--- config.mk ---
export PLATFORM = ihp-sg13g2
export DESIGN_NAME = div8_seq_flat
export DESIGN_NICKNAME = d
export VERILOG_FILES = /design/src/rtl/div8_seq_pkg.sv /design/src/rtl/div8_seq_if.sv /design/src/rtl/sub8_unit.sv /design/src/rtl/div8_seq.sv /design/src/flat_wrapper.sv
export SDC_FILE = /design/constraint.sdc
export NUM_CORES = 1
export LEC_CHECK = 0
export CAP_MARGIN = 20
export CORE_MARGIN = 20
export CORE_UTILIZATION = 30
export CTS_BUF_LIST = sg13g2_buf_4 sg13g2_buf_8
export DETAILED_ROUTE_END_ITERATION = 8
export DONT_BUFFER_PORTS = 1
export PLACE_DENSITY_LB_ADDON = 0.05
export RECOVER_POWER = 100
export SYNTH_ARGS = -nofsm -noshare
export SYNTH_HDL_FRONTEND = slang
export SYNTH_SLANG_ARGS = --single-unit
--- constraint.sdc ---
create_clock -name clk -period 1.7 [get_ports clk]
set_clock_uncertainty 0.15 [all_clocks]
set_input_delay 0.34 -clock clk [delete_from_list [all_inputs] [get_ports clk]]
set_output_delay 0.34 -clock clk [all_outputs]
set_load 0.005 [all_outputs]
--- src/rtl/div8_seq_pkg.sv ---
// Shared widths, state encodings and constants for the sequential 8-bit divider.
package div8_seq_pkg;

  localparam int unsigned DIV_W = 8;
  localparam logic [2:0] ITER_LAST = 3'd7;
  localparam logic [DIV_W-1:0] DZ_QUOT = 8'hFF;

  typedef enum logic [1:0] {
    StIdle = 2'd0,
    StCalc = 2'd1,
    StDone = 2'd2
  } state_e;

endpackage

--- src/rtl/div8_seq_if.sv ---
// Start/busy/done handshake and operand/result bus of the divider.
interface div8_seq_if;
  import div8_seq_pkg::*;

  logic             start;
  logic [DIV_W-1:0] dividend;
  logic [DIV_W-1:0] divisor;
  logic             busy;
  logic             done;
  logic [DIV_W-1:0] quotient;
  logic [DIV_W-1:0] remainder;
  logic             div_by_zero;

  modport master (
    output start, dividend, divisor,
    input  busy, done, quotient, remainder, div_by_zero
  );

  modport slave (
    input  start, dividend, divisor,
    output busy, done, quotient, remainder, div_by_zero
  );

endinterface

--- src/rtl/sub8_unit.sv ---
// 8-bit ripple subtractor a + ~b + 1 built from full adders; cout=1 means no borrow.
module sub8_unit
  import div8_seq_pkg::*;
(
  input  logic [DIV_W-1:0] a,
  input  logic [DIV_W-1:0] b,
  output logic [DIV_W-1:0] diff,
  output logic             cout
);

  logic [DIV_W:0]   carry;
  logic [DIV_W-1:0] b_inv;

  assign carry[0] = 1'b1;
  assign b_inv    = ~b;

  for (genvar i = 0; i < DIV_W; i++) begin : g_fa
    assign diff[i]      = a[i] ^ b_inv[i] ^ carry[i];
    assign carry[i+1]   = (a[i] & b_inv[i]) | (carry[i] & (a[i] ^ b_inv[i]));
  end

  assign cout = carry[DIV_W];

endmodule

--- src/rtl/div8_seq.sv ---
// Sequential restoring divider: one quotient bit per cycle through sub8_unit,
// results held in output registers until the next operation completes.
module div8_seq
  import div8_seq_pkg::*;
(
  input  logic      clk,
  input  logic      rst,
  div8_seq_if.slave bus
);

  state_e           state_q, state_d;
  logic [DIV_W-1:0] q_q, q_d, r_q, r_d, d_q, d_d;
  logic [DIV_W-1:0] quot_q, quot_d, rem_q, rem_d;
  logic [2:0]       cnt_q, cnt_d;
  logic             dbz_q, dbz_d;

  logic [DIV_W:0]   trial;
  logic [DIV_W-1:0] diff, r_step, q_step;
  logic             cout, ge;

  assign trial = {r_q, q_q[DIV_W-1]};

  sub8_unit u_sub (
    .a    (trial[DIV_W-1:0]),
    .b    (d_q),
    .diff (diff),
    .cout (cout)
  );

  // trial[8] set means the trial value is >= 256 > divisor, so subtraction always succeeds.
  assign ge     = trial[DIV_W] | cout;
  assign r_step = ge ? diff : trial[DIV_W-1:0];
  assign q_step = {q_q[DIV_W-2:0], ge};

  always_comb begin
    state_d = state_q;
    q_d     = q_q;
    r_d     = r_q;
    d_d     = d_q;
    cnt_d   = cnt_q;
    quot_d  = quot_q;
    rem_d   = rem_q;
    dbz_d   = dbz_q;
    unique case (state_q)
      StIdle: begin
        if (bus.start) begin
          q_d   = bus.dividend;
          d_d   = bus.divisor;
          r_d   = '0;
          cnt_d = '0;
          if (bus.divisor == '0) begin
            state_d = StDone;
            quot_d  = DZ_QUOT;
            rem_d   = bus.dividend;
            dbz_d   = 1'b1;
          end else begin
            state_d = StCalc;
          end
        end
      end
      StCalc: begin
        q_d   = q_step;
        r_d   = r_step;
        cnt_d = cnt_q + 3'd1;
        if (cnt_q == ITER_LAST) begin
          state_d = StDone;
          quot_d  = q_step;
          rem_d   = r_step;
          dbz_d   = 1'b0;
        end
      end
      StDone:  state_d = StIdle;
      default: state_d = StIdle;
    endcase
  end

  always_ff @(posedge clk or posedge rst) begin
    if (rst) begin
      state_q <= StIdle;
      q_q     <= '0;
      r_q     <= '0;
      d_q     <= '0;
      cnt_q   <= '0;
      quot_q  <= '0;
      rem_q   <= '0;
      dbz_q   <= 1'b0;
    end else begin
      state_q <= state_d;
      q_q     <= q_d;
      r_q     <= r_d;
      d_q     <= d_d;
      cnt_q   <= cnt_d;
      quot_q  <= quot_d;
      rem_q   <= rem_d;
      dbz_q   <= dbz_d;
    end
  end

  assign bus.busy        = (state_q == StCalc);
  assign bus.done        = (state_q == StDone);
  assign bus.quotient    = quot_q;
  assign bus.remainder   = rem_q;
  assign bus.div_by_zero = dbz_q;

endmodule

--- src/flat_wrapper.sv ---
// flat-port wrapper written by rule: the top's interface ports become plain ports
module div8_seq_flat import div8_seq_pkg::*;
  (clk, rst, bus_start, bus_dividend, bus_divisor, bus_busy, bus_done, bus_quotient, bus_remainder, bus_div_by_zero);
  div8_seq_if bus_i ();
  input  logic clk;
  input  logic rst;
  input wire logic [$bits(bus_i.start)-1:0] bus_start;
  input wire logic [$bits(bus_i.dividend)-1:0] bus_dividend;
  input wire logic [$bits(bus_i.divisor)-1:0] bus_divisor;
  output wire logic [$bits(bus_i.busy)-1:0] bus_busy;
  output wire logic [$bits(bus_i.done)-1:0] bus_done;
  output wire logic [$bits(bus_i.quotient)-1:0] bus_quotient;
  output wire logic [$bits(bus_i.remainder)-1:0] bus_remainder;
  output wire logic [$bits(bus_i.div_by_zero)-1:0] bus_div_by_zero;
  assign bus_i.start = bus_start;
  assign bus_i.dividend = bus_dividend;
  assign bus_i.divisor = bus_divisor;
  assign bus_busy = bus_i.busy;
  assign bus_done = bus_i.done;
  assign bus_quotient = bus_i.quotient;
  assign bus_remainder = bus_i.remainder;
  assign bus_div_by_zero = bus_i.div_by_zero;
  div8_seq u_core (.clk(clk), .rst(rst), .bus(bus_i));
endmodule
==> qor.yml, run 1 <==
status: "finished clean"
startpoint: "u_core.r_q[2]"
sequentialPowerShare: 0.518
ys_ff_latch: 46
drc: 0
ff_latch_area_um2: 2260
cts_tree: "done"
first_pass_iters: 4
cts_buffers: 9
nets: 352
whs_ns: 0.0506
synth.most_common_cell: "dfrbpq_1"
critPathKind: "reg2reg"
synthTopCellsByCount: "dfrbpq_1, o21ai_1, inv_1"
placed_cells: 320
syn_area_um2: 4530
grt.metal4_usage: 0
yosys_warnings: 1
max_cap_viol_count: 0
yosysTopAreaCellShare: 0.498
antenna_found_initial: 0
synthCells: 293
hold_viol: 0
fin_crit_ns: 1.62
fin_cells: 333
die-area_um2: 26500
clkPwrFrac: 0.096
yosys_most_used_dff: "dfrbpq_1"
grtUsagemetal3: 0.0874
crit_required_ns: 1.65
min_period_over_period: 0.951
vias_per_cell: 6.26
reg2reg_slack_ns: 0.08
cts-root-buf: "buf_4"
clock.fmax_ghz: 0.619
crit_fanout: 5
ant_nets: 0
synth_nets: 312
min_path_type: "in2reg"
netSwitchingFraction: 0.329
synth_cell_types: 30
diodes: 0
drv_slew: 0
wl_per_cell_um: 29.7
core_area_um2: 14300
io_pins: 38
grt_pass1_vias: 2245
grt-busiest-layer: "Metal2"
layout_setup_ws_ns: 0.0836
p_per_area_nw_per_um2: 974
synth_area_leaders: "dfrbpq_1, o21ai_1, nand2_1"
leakagePower_uw: 0.601
die_x_um: 163
place.gp.congestion: 0.484
rows: 31
start_util: 0.316
die_h_um: 163
rsz0062_at_grt: "false"
final-setup-viol-count: 0
reg2reg_from: "u_core.r_q[2]"
grt_max_degree: 9
dp_hpwl_mm: 7.74
clk-insertion-delay-late_ns: 0.24
place_ws_ns: 0.0487
hold_start: "bus_divisor[0]"
p_int_uw: 3200
first_iter_violations: 62
grt-ovfl-total: 0
cp_data_arrival_time_ns: 1.57
drive_gt1_frac: 0.0661
avgSynthCellArea_um2: 15.5
cp-end-kind: "flop"
nFillCells: 981
h-tree-depth: 3
relSlewSlack: 0.842
p_comb_frac: 0.386
cts.path.max_buffers: 2
routed_wl_mm: 9.88
grt_pass1_wl_mm: 15.2
tightest_slew_ns: 0.396
peakVddDrop_uv: 5490
syn2layout_area_growth_pct: 7.93
switchingPower_uw: 1560
tapCellCount: 0
grtUsagemetal2: 0.128
num_vias: 2085
postPlaceCellArea_um2: 4740
multi_input_area_um2: 1970
startpoint_type: "flop"
setup_tns_ns: 0
drv_fanout: 0
ys_seq_area_frac: 0.498
grt.total_usage: 0.0527
synth_top_cell_by_area: "dfrbpq_1"
clkTransAtPathRegs_ns: 0.05
cts_sinks: 46
fin_area_um2: 4890
portBuffers: 0
cell families after synthesis:
group           after synthesis  synth area share
simple gates                104             0.201
mux                           7            0.0280
buf+inv                      49            0.0693
compound gates               79             0.178
flops                        46             0.498
xor+xnor                      8            0.0256
final timing paths:
path	to	cells after the start
worst max-delay path	u_core.bus.remainder[5]	9
worst min-delay path	u_core.d_q[0]	2
worst max register to register	u_core.bus.remainder[5]	9
worst min register to register	u_core.q_q[6]	2
max in group asynchronous	u_core.r_q[3]	3
min in group asynchronous	u_core.cnt_q[2]	1
per-layer routing:
layer	up-vias	wire [um]
Metal5	-	0
Metal4	0	47
Metal3	16	4590
Metal2	945	5250
Metal1	1124	-
power groups by stage:
| stage | registers [uW] | logic [uW] | clock network [uW] |
|---|---|---|---|
| after global placement | 2490 | 1840 | 0 |
| after CTS | 2470 | 1840 | 481 |
| after detailed placement | 2490 | 1830 | 0 |
| after global routing | 2520 | 2080 | 518 |
| final | 2460 | 1840 | 457 |
| after floorplan | 2380 | 1380 | 0 |
placed cells by master (no fill, tap or decap), drive strengths merged:
master / instances
buf: 50
dfrbpq: 46
inv: 39
o21ai: 37
nand2: 33
a22oi: 17
nor2: 16
a21oi: 12
nor3: 11
nor2b: 10
nand3: 7
a221oi: 7
xnor2: 7
mux2: 7
nand2b: 7
a21o: 6
or2: 4
and3: 3
and2: 3
nor4: 3
nand3b: 2
or4: 2
nand4: 2
xor2: 1
or3: 1
registers in the layout, summed over array words and instances (netlist names):
name and cells:
u_core.q_q 8, u_core.bus.div_by_zero 1, u_core.d_q 8, u_core.state_q 2, u_core.r_q 8, u_core.bus.quotient 8
u_core.bus.remainder 8, u_core.cnt_q 3
what timing repair did:
item	in CTS	in global routing
hold buffers	0	0
gates resized for setup	0	8
setup buffers	0	2
endpoints found under the setup margin	0	13
through the flow:
stage	power, uW	utilization
3_3_place_gp	4330	0.330
5_1_grt	5120	0.341
3_5_place_dp	4320	0.330
6_report	4760	0.341
2_1_floorplan	3770	-
4_1_cts	4790	0.340
final cells by class:
class / instances / area share
Clock buffer: 9 / 0.0267
Clock inverter: 2 / 0.00223
Inverter: 37 / 0.0416
Multi-Input combinational cell: 198 / 0.404
Sequential cell: 46 / 0.463
Timing Repair Buffer: 41 / 0.0631
critical path, stage by stage, from the launching register on:
cell	delay, ns
dfrbpq_1	0.22
nor2b_2	0.18
buf_1	0.10
nor3_1	0.03
a221oi_1	0.15
mux2_1	0.15
nand4_1	0.14
buf_2	0.13
or2_1	0.10
a221oi_1	0.12
Note: power is estimated with default switching activity, not from simulation.
==> inputs of run 2 (changes only) <==
--- a/config.mk
+++ b/config.mk
@@ -5,12 +5,13 @@
 export SDC_FILE = /design/constraint.sdc
 export NUM_CORES = 1
 export LEC_CHECK = 0
+export BUFFER_PORTS_ARGS = -buffer_cell sg13g2_buf_4
 export CAP_MARGIN = 20
 export CORE_MARGIN = 20
 export CORE_UTILIZATION = 30
 export CTS_BUF_LIST = sg13g2_buf_4 sg13g2_buf_8
 export DETAILED_ROUTE_END_ITERATION = 8
-export DONT_BUFFER_PORTS = 1
+export GPL_ROUTABILITY_DRIVEN = 1
 export PLACE_DENSITY_LB_ADDON = 0.05
 export RECOVER_POWER = 100
 export SYNTH_ARGS = -nofsm -noshare
==> run 2 against run 1 <==
Net effect:
- final cell count grew 12%
- via count grew 5.9%
- sequential share of layout area shrank 4.7 points
- clock-buffer cell count is the same
- fmax shrank 0.16%
- register-to-register slack is essentially flat
- flip-flop and latch count is the same
==> qor.yml, run 2 (synthesis results as in run 1) <==
status: "finished clean"
max_cap_viol_count: 0
reg2reg_to: "u_core.bus.remainder[4]"
diodes: 0
min_path_type: "in2reg"
fin_crit_ns: 1.62
cts_tree: "done"
startpoint_type: "flop"
io_pins: 38
dp_hpwl_mm: 7.81
drv_fanout: 0
place.gp.congestion: 0.487
clock.fmax_ghz: 0.618
leakagePower_uw: 0.573
finalPower_uw: 4960
crit_path_cell_trace: "nor2b_2 > a221oi_1 > a221oi_1 > buf_1 > buf_1 > xor2_1 > nor3_1 > mux2_1 > a22oi_1"
syn2layout_area_growth_pct: 20.0
h-tree-depth: 3
cp-end-kind: "flop"
crit_required_ns: 1.66
grt.total_usage: 0.0524
wl_per_cell_um: 26.2
reg2reg_from: "u_core.r_q[2]"
critPathKind: "reg2reg"
grt_pass1_vias: 2329
die_x_um: 163
clk-insertion-delay-late_ns: 0.24
p_per_area_nw_per_um2: 912
first_pass_iters: 4
crit_family: "compound AO/OA/AOI/OAI gates"
clkTransAtPathRegs_ns: 0.05
grt_pass1_wl_mm: 15.4
fin_cells: 373
grt_max_degree: 9
hold_start: "bus_divisor[2]"
critPathBufInv: 2
slowest_delay_ns: 0.23
rsz0062_at_grt: "false"
hold_viol: 0
cp_data_arrival_time_ns: 1.58
most-common-layout-cells: "buf_1, dfrbpq_1, inv_1, o21ai_1, nand2_1"
reg2reg_slack_ns: 0.08
grt-ovfl-total: 0
whs_path_depth: 3
final-setup-viol-count: 0
ant_nets: 0
antenna_found_initial: 0
die-area_um2: 26500
vias_per_cell: 5.92
die_h_um: 163
nFillCells: 953
relSlewSlack: 0.878
nets: 392
place_ws_ns: 0.00633
cts.path.max_buffers: 2
cts_buffers: 9
tapCellCount: 0
cts-root-buf: "buf_4"
whs_endpoint: "u_core.d_q[2]"
start_util: 0.316
routed_wl_mm: 9.76
tightest_slew_ns: 0.305
portBuffers: 37
reg2reg_depth: 9
drive_gt1_frac: 0.0992
peakVddDrop_uv: 17900
placed_cells: 360
crit_slowest_cell: "a221oi_1"
layout_setup_ws_ns: 0.0811
crit_fanout: 5
drc: 0
first_iter_violations: 84
core_area_um2: 14300
min_period_over_period: 0.952
utilization: 0.379
cts_sinks: 46
cts_hold_buffers: 0
setup_tns_ns: 0
rows: 31
num_vias: 2209
drv_slew: 0
-- run 2: changes by cell type in the layout (fill, tap and decap cells not counted), sizes merged --
cell | previous run | this run
buf | 50 | 71
dlygate4sd2 | 0 | 19
-- run 2: worst max-delay path by stage --
| stage | from | to | slack, ns | depth (start not counted) |
|---|---|---|---|---|
| 5_1_grt | u_core.r_q[2] | u_core.bus.remainder[4] | 0.005 | 9 |
| 3_5_place_dp | bus_divisor[4] | u_core.bus.remainder[1] | 0.006 | 10 |
| 3_3_place_gp | bus_divisor[0] | u_core.bus.remainder[0] | -0.01 | 9 |
| 4_1_cts | u_core.r_q[2] | u_core.bus.remainder[5] | 0.04 | 7 |
| 2_1_floorplan | rst | u_core.bus.div_by_zero | 0.20 | 1 |
| 6_report | u_core.r_q[2] | u_core.bus.remainder[4] | 0.08 | 9 |
-- run 2: what timing repair did --
| action | in CTS | in global routing |
|---|---|---|
| setup endpoints to repair | 0 | 6 |
| setup buffers | 0 | 2 |
| gates resized for setup | 0 | 5 |
| endpoints found under the hold margin | 0 | 0 |
-- run 2: power breakdown --
| part | switching (uW) | internal, uW |
|---|---|---|
| sequential | 231 | 2180 |
| combinational | 1110 | 988 |
| clock | 252 | 198 |
-- run 2: layer usage --
metal	share of wire	track usage	vias up	wire [um]
Metal1	-	-	1199	-
Metal2	0.54	0.127	1000	5270
Metal3	0.46	0.0869	10	4460
Metal4	0.0029	0	0	28
Metal5	0	0	-	0
-- run 2: area by class of cell --
class,count,area (um2),area share
sequential,46,2260,0.416
multi-input combinational,198,1970,0.361
timing repair buffer,81,865,0.159
inverter,37,203,0.0374
clock buffer,9,131,0.0240
clock inverter,2,10.9,0.00200
-- run 2: per-stage QoR --
step                hold slack [ns]  instance area (um2)
floorplan                     0.113                 4530
global placement              0.131                 5290
detailed placement            0.138                 5290
CTS                          0.0946                 5440
global route                 0.0860                 5440
finish                        0.108                 5440
-- run 2: worst register-to-register path: stages (launching register included) --
cell and delay (ns):
dfrbpq_2 0.21, nor2b_2 0.17, a221oi_1 0.07, a221oi_1 0.23, buf_1 0.13, buf_1 0.07
xor2_1 0.06, nor3_1 0.11, mux2_1 0.22, a22oi_1 0.08
==> inputs of run 3 (changes only) <==
==> constraint.sdc (replaced) <==
create_clock -name clk -period 2.02 [get_ports clk]
set_clock_uncertainty 0.15 [all_clocks]
set_input_delay 0.404 -clock clk [delete_from_list [all_inputs] [get_ports clk]]
set_output_delay 0.404 -clock clk [all_outputs]
set_load 0.005 [all_outputs]
==> run 3 against run 2 <==
Net effect:
- routed wire length is 3.1% lower
- largest cell class unchanged
- critical path type unchanged
- design area shrank 2.6%
- hold slack improved by 0.033 ns
- flip-flop and latch count did not move
- clock power fell by 16%
- largest power group unchanged
- combinational power fell by 21%
- clock-buffer cell count unchanged
==> qor.yml, run 3 (synthesis results as in run 1) <==
grt_pass1_wl_mm: 15.2
p_per_area_nw_per_um2: 768
fin_area_um2: 5300
clock.fmax_ghz: 0.554
cts_sinks: 46
cts.path.max_buffers: 2
drv_slew: 0
cp_data_arrival_time_ns: 1.75
tapCellCount: 0
whs_endpoint: "u_core.bus.div_by_zero"
cp-end-kind: "flop"
crit_path_cell_trace: "nor2b_1 > a221oi_1 > a221oi_1 > mux2_1 > nand4_1 > or2_1 > a221oi_1"
wl_per_cell_um: 26.5
route.metal4.wl_um: 47
final-setup-viol-count: 0
leakagePower_uw: 0.582
crit_slowest_cell: "a221oi_1"
nFillCells: 955
vias_per_cell: 6.07
grt_pass1_vias: 2369
cts_tree: "done"
drv_fanout: 0
diodes: 0
drc: 0
startpoint_type: "flop"
layout_commonest_cell: "dfrbpq_1"
syn2layout_area_growth_pct: 16.9
tightest_slew_ns: 0.327
num_vias: 2168
reg2reg_from: "u_core.r_q[2]"
max_cap_viol_count: 0
peakVddDrop_uv: 5570
die_h_um: 163
reg2reg_slack_ns: 0.21
reg2reg_depth: 7
first_pass_iters: 4
first_iter_violations: 84
clk-insertion-delay-late_ns: 0.23
setup_tns_ns: 0
postPlaceCellArea_um2: 5160
post_cts_resized: 0
h-tree-depth: 3
relSlewSlack: 0.870
drive_gt1_frac: 0.0756
most-common-layout-cells: "dfrbpq_1, inv_1, o21ai_1, nand2_1, buf_1"
nets: 376
core_area_um2: 14300
slowest_delay_ns: 0.26
reg2reg_to: "u_core.bus.remainder[5]"
hold_viol: 0
cts_buffers: 9
die-area_um2: 26500
place_ws_ns: 0.228
start_util: 0.316
cpMostUsedCell: "a221oi_1"
wirelength_metal2_mm: 4.94
critPathKind: "reg2reg"
post-cts-setup-buffers: 0
portBuffers: 37
grt_max_degree: 9
min_path_type: "reg2reg"
top_layer_used: "Metal4"
rsz0062_at_grt: "false"
fin_crit_ns: 1.81
grt-ovfl-total: 0
min_period_over_period: 0.894
io_pins: 38
whs_path_depth: 2
ant_nets: 0
routed_wl_mm: 9.46
cts_hold_buffers: 0
die_x_um: 163
antenna_found_initial: 0
grt.total_usage: 0.0516
status: "finished clean"
crit_fanout: 5
crit_required_ns: 1.96
layout_setup_ws_ns: 0.215
cts-root-buf: "buf_4"
hold_start: "u_core.bus.div_by_zero"
place.gp.congestion: 0.484
clkTransAtPathRegs_ns: 0.05
rows: 31
metal3WireLength_mm: 4.47
dp_hpwl_mm: 7.49
==> run 3: cell count changes in the layout (fill, tap and decap cells not counted), moves of 3 or more <==
cell	change
dfrbpq_1	+4
buf_1	-14
dfrbpq_2	-4
buf_4	-3
==> run 3: worst max-delay path by stage <==
stage	from	endpoint	slack (ns)	depth (start not counted)
after floorplan	rst	u_core.bus.div_by_zero	0.45	1
after global placement	bus_divisor[4]	u_core.bus.remainder[6]	0.24	8
after detailed placement	bus_divisor[4]	u_core.bus.remainder[6]	0.23	8
after CTS	u_core.r_q[2]	u_core.bus.remainder[0]	0.24	8
after global routing	u_core.r_q[2]	u_core.bus.remainder[5]	0.06	7
final	u_core.r_q[2]	u_core.bus.remainder[5]	0.21	7
==> run 3: critical path: cells and delay by family (launching register included) <==
kind,cells,cell delay (ns)
compound gates,3,0.47
flops,1,0.24
mux,1,0.17
simple gates,3,0.63
==> run 3: report_power, final <==
part           internal, uW  switching [uW]
combinational           764             883
sequential             1830             216
clock                   167             210
total                  2760            1310
==> run 3: stage by stage <==
stage / utilization / total power [uW] / hold WS, ns / std cells
global placement: 0.360 / 3780 / 0.124 / 346
global route: 0.369 / 4380 / 0.151 / 357
CTS: 0.370 / 4160 / 0.153 / 357
detailed placement: 0.360 / 3770 / 0.128 / 346
floorplan: - / 3170 / 0.113 / 293
finish: 0.369 / 4070 / 0.140 / 357
==> run 3: per-layer routing <==
layer | GRT usage | vias to the layer above
Metal1 | - | 1168
Metal3 | 0.0886 | 8
Metal2 | 0.121 | 992
Metal4 | 0 | 0
Metal5 | 0 | -
==> run 3: final cells by class <==
type,instances,area (um2),share of cell area
sequential,46,2250,0.425
inverter,37,203,0.0384
timing repair buffer,65,740,0.140
clock buffer,9,131,0.0247
clock inverter,2,10.9,0.00206
multi-input combinational,198,1960,0.370
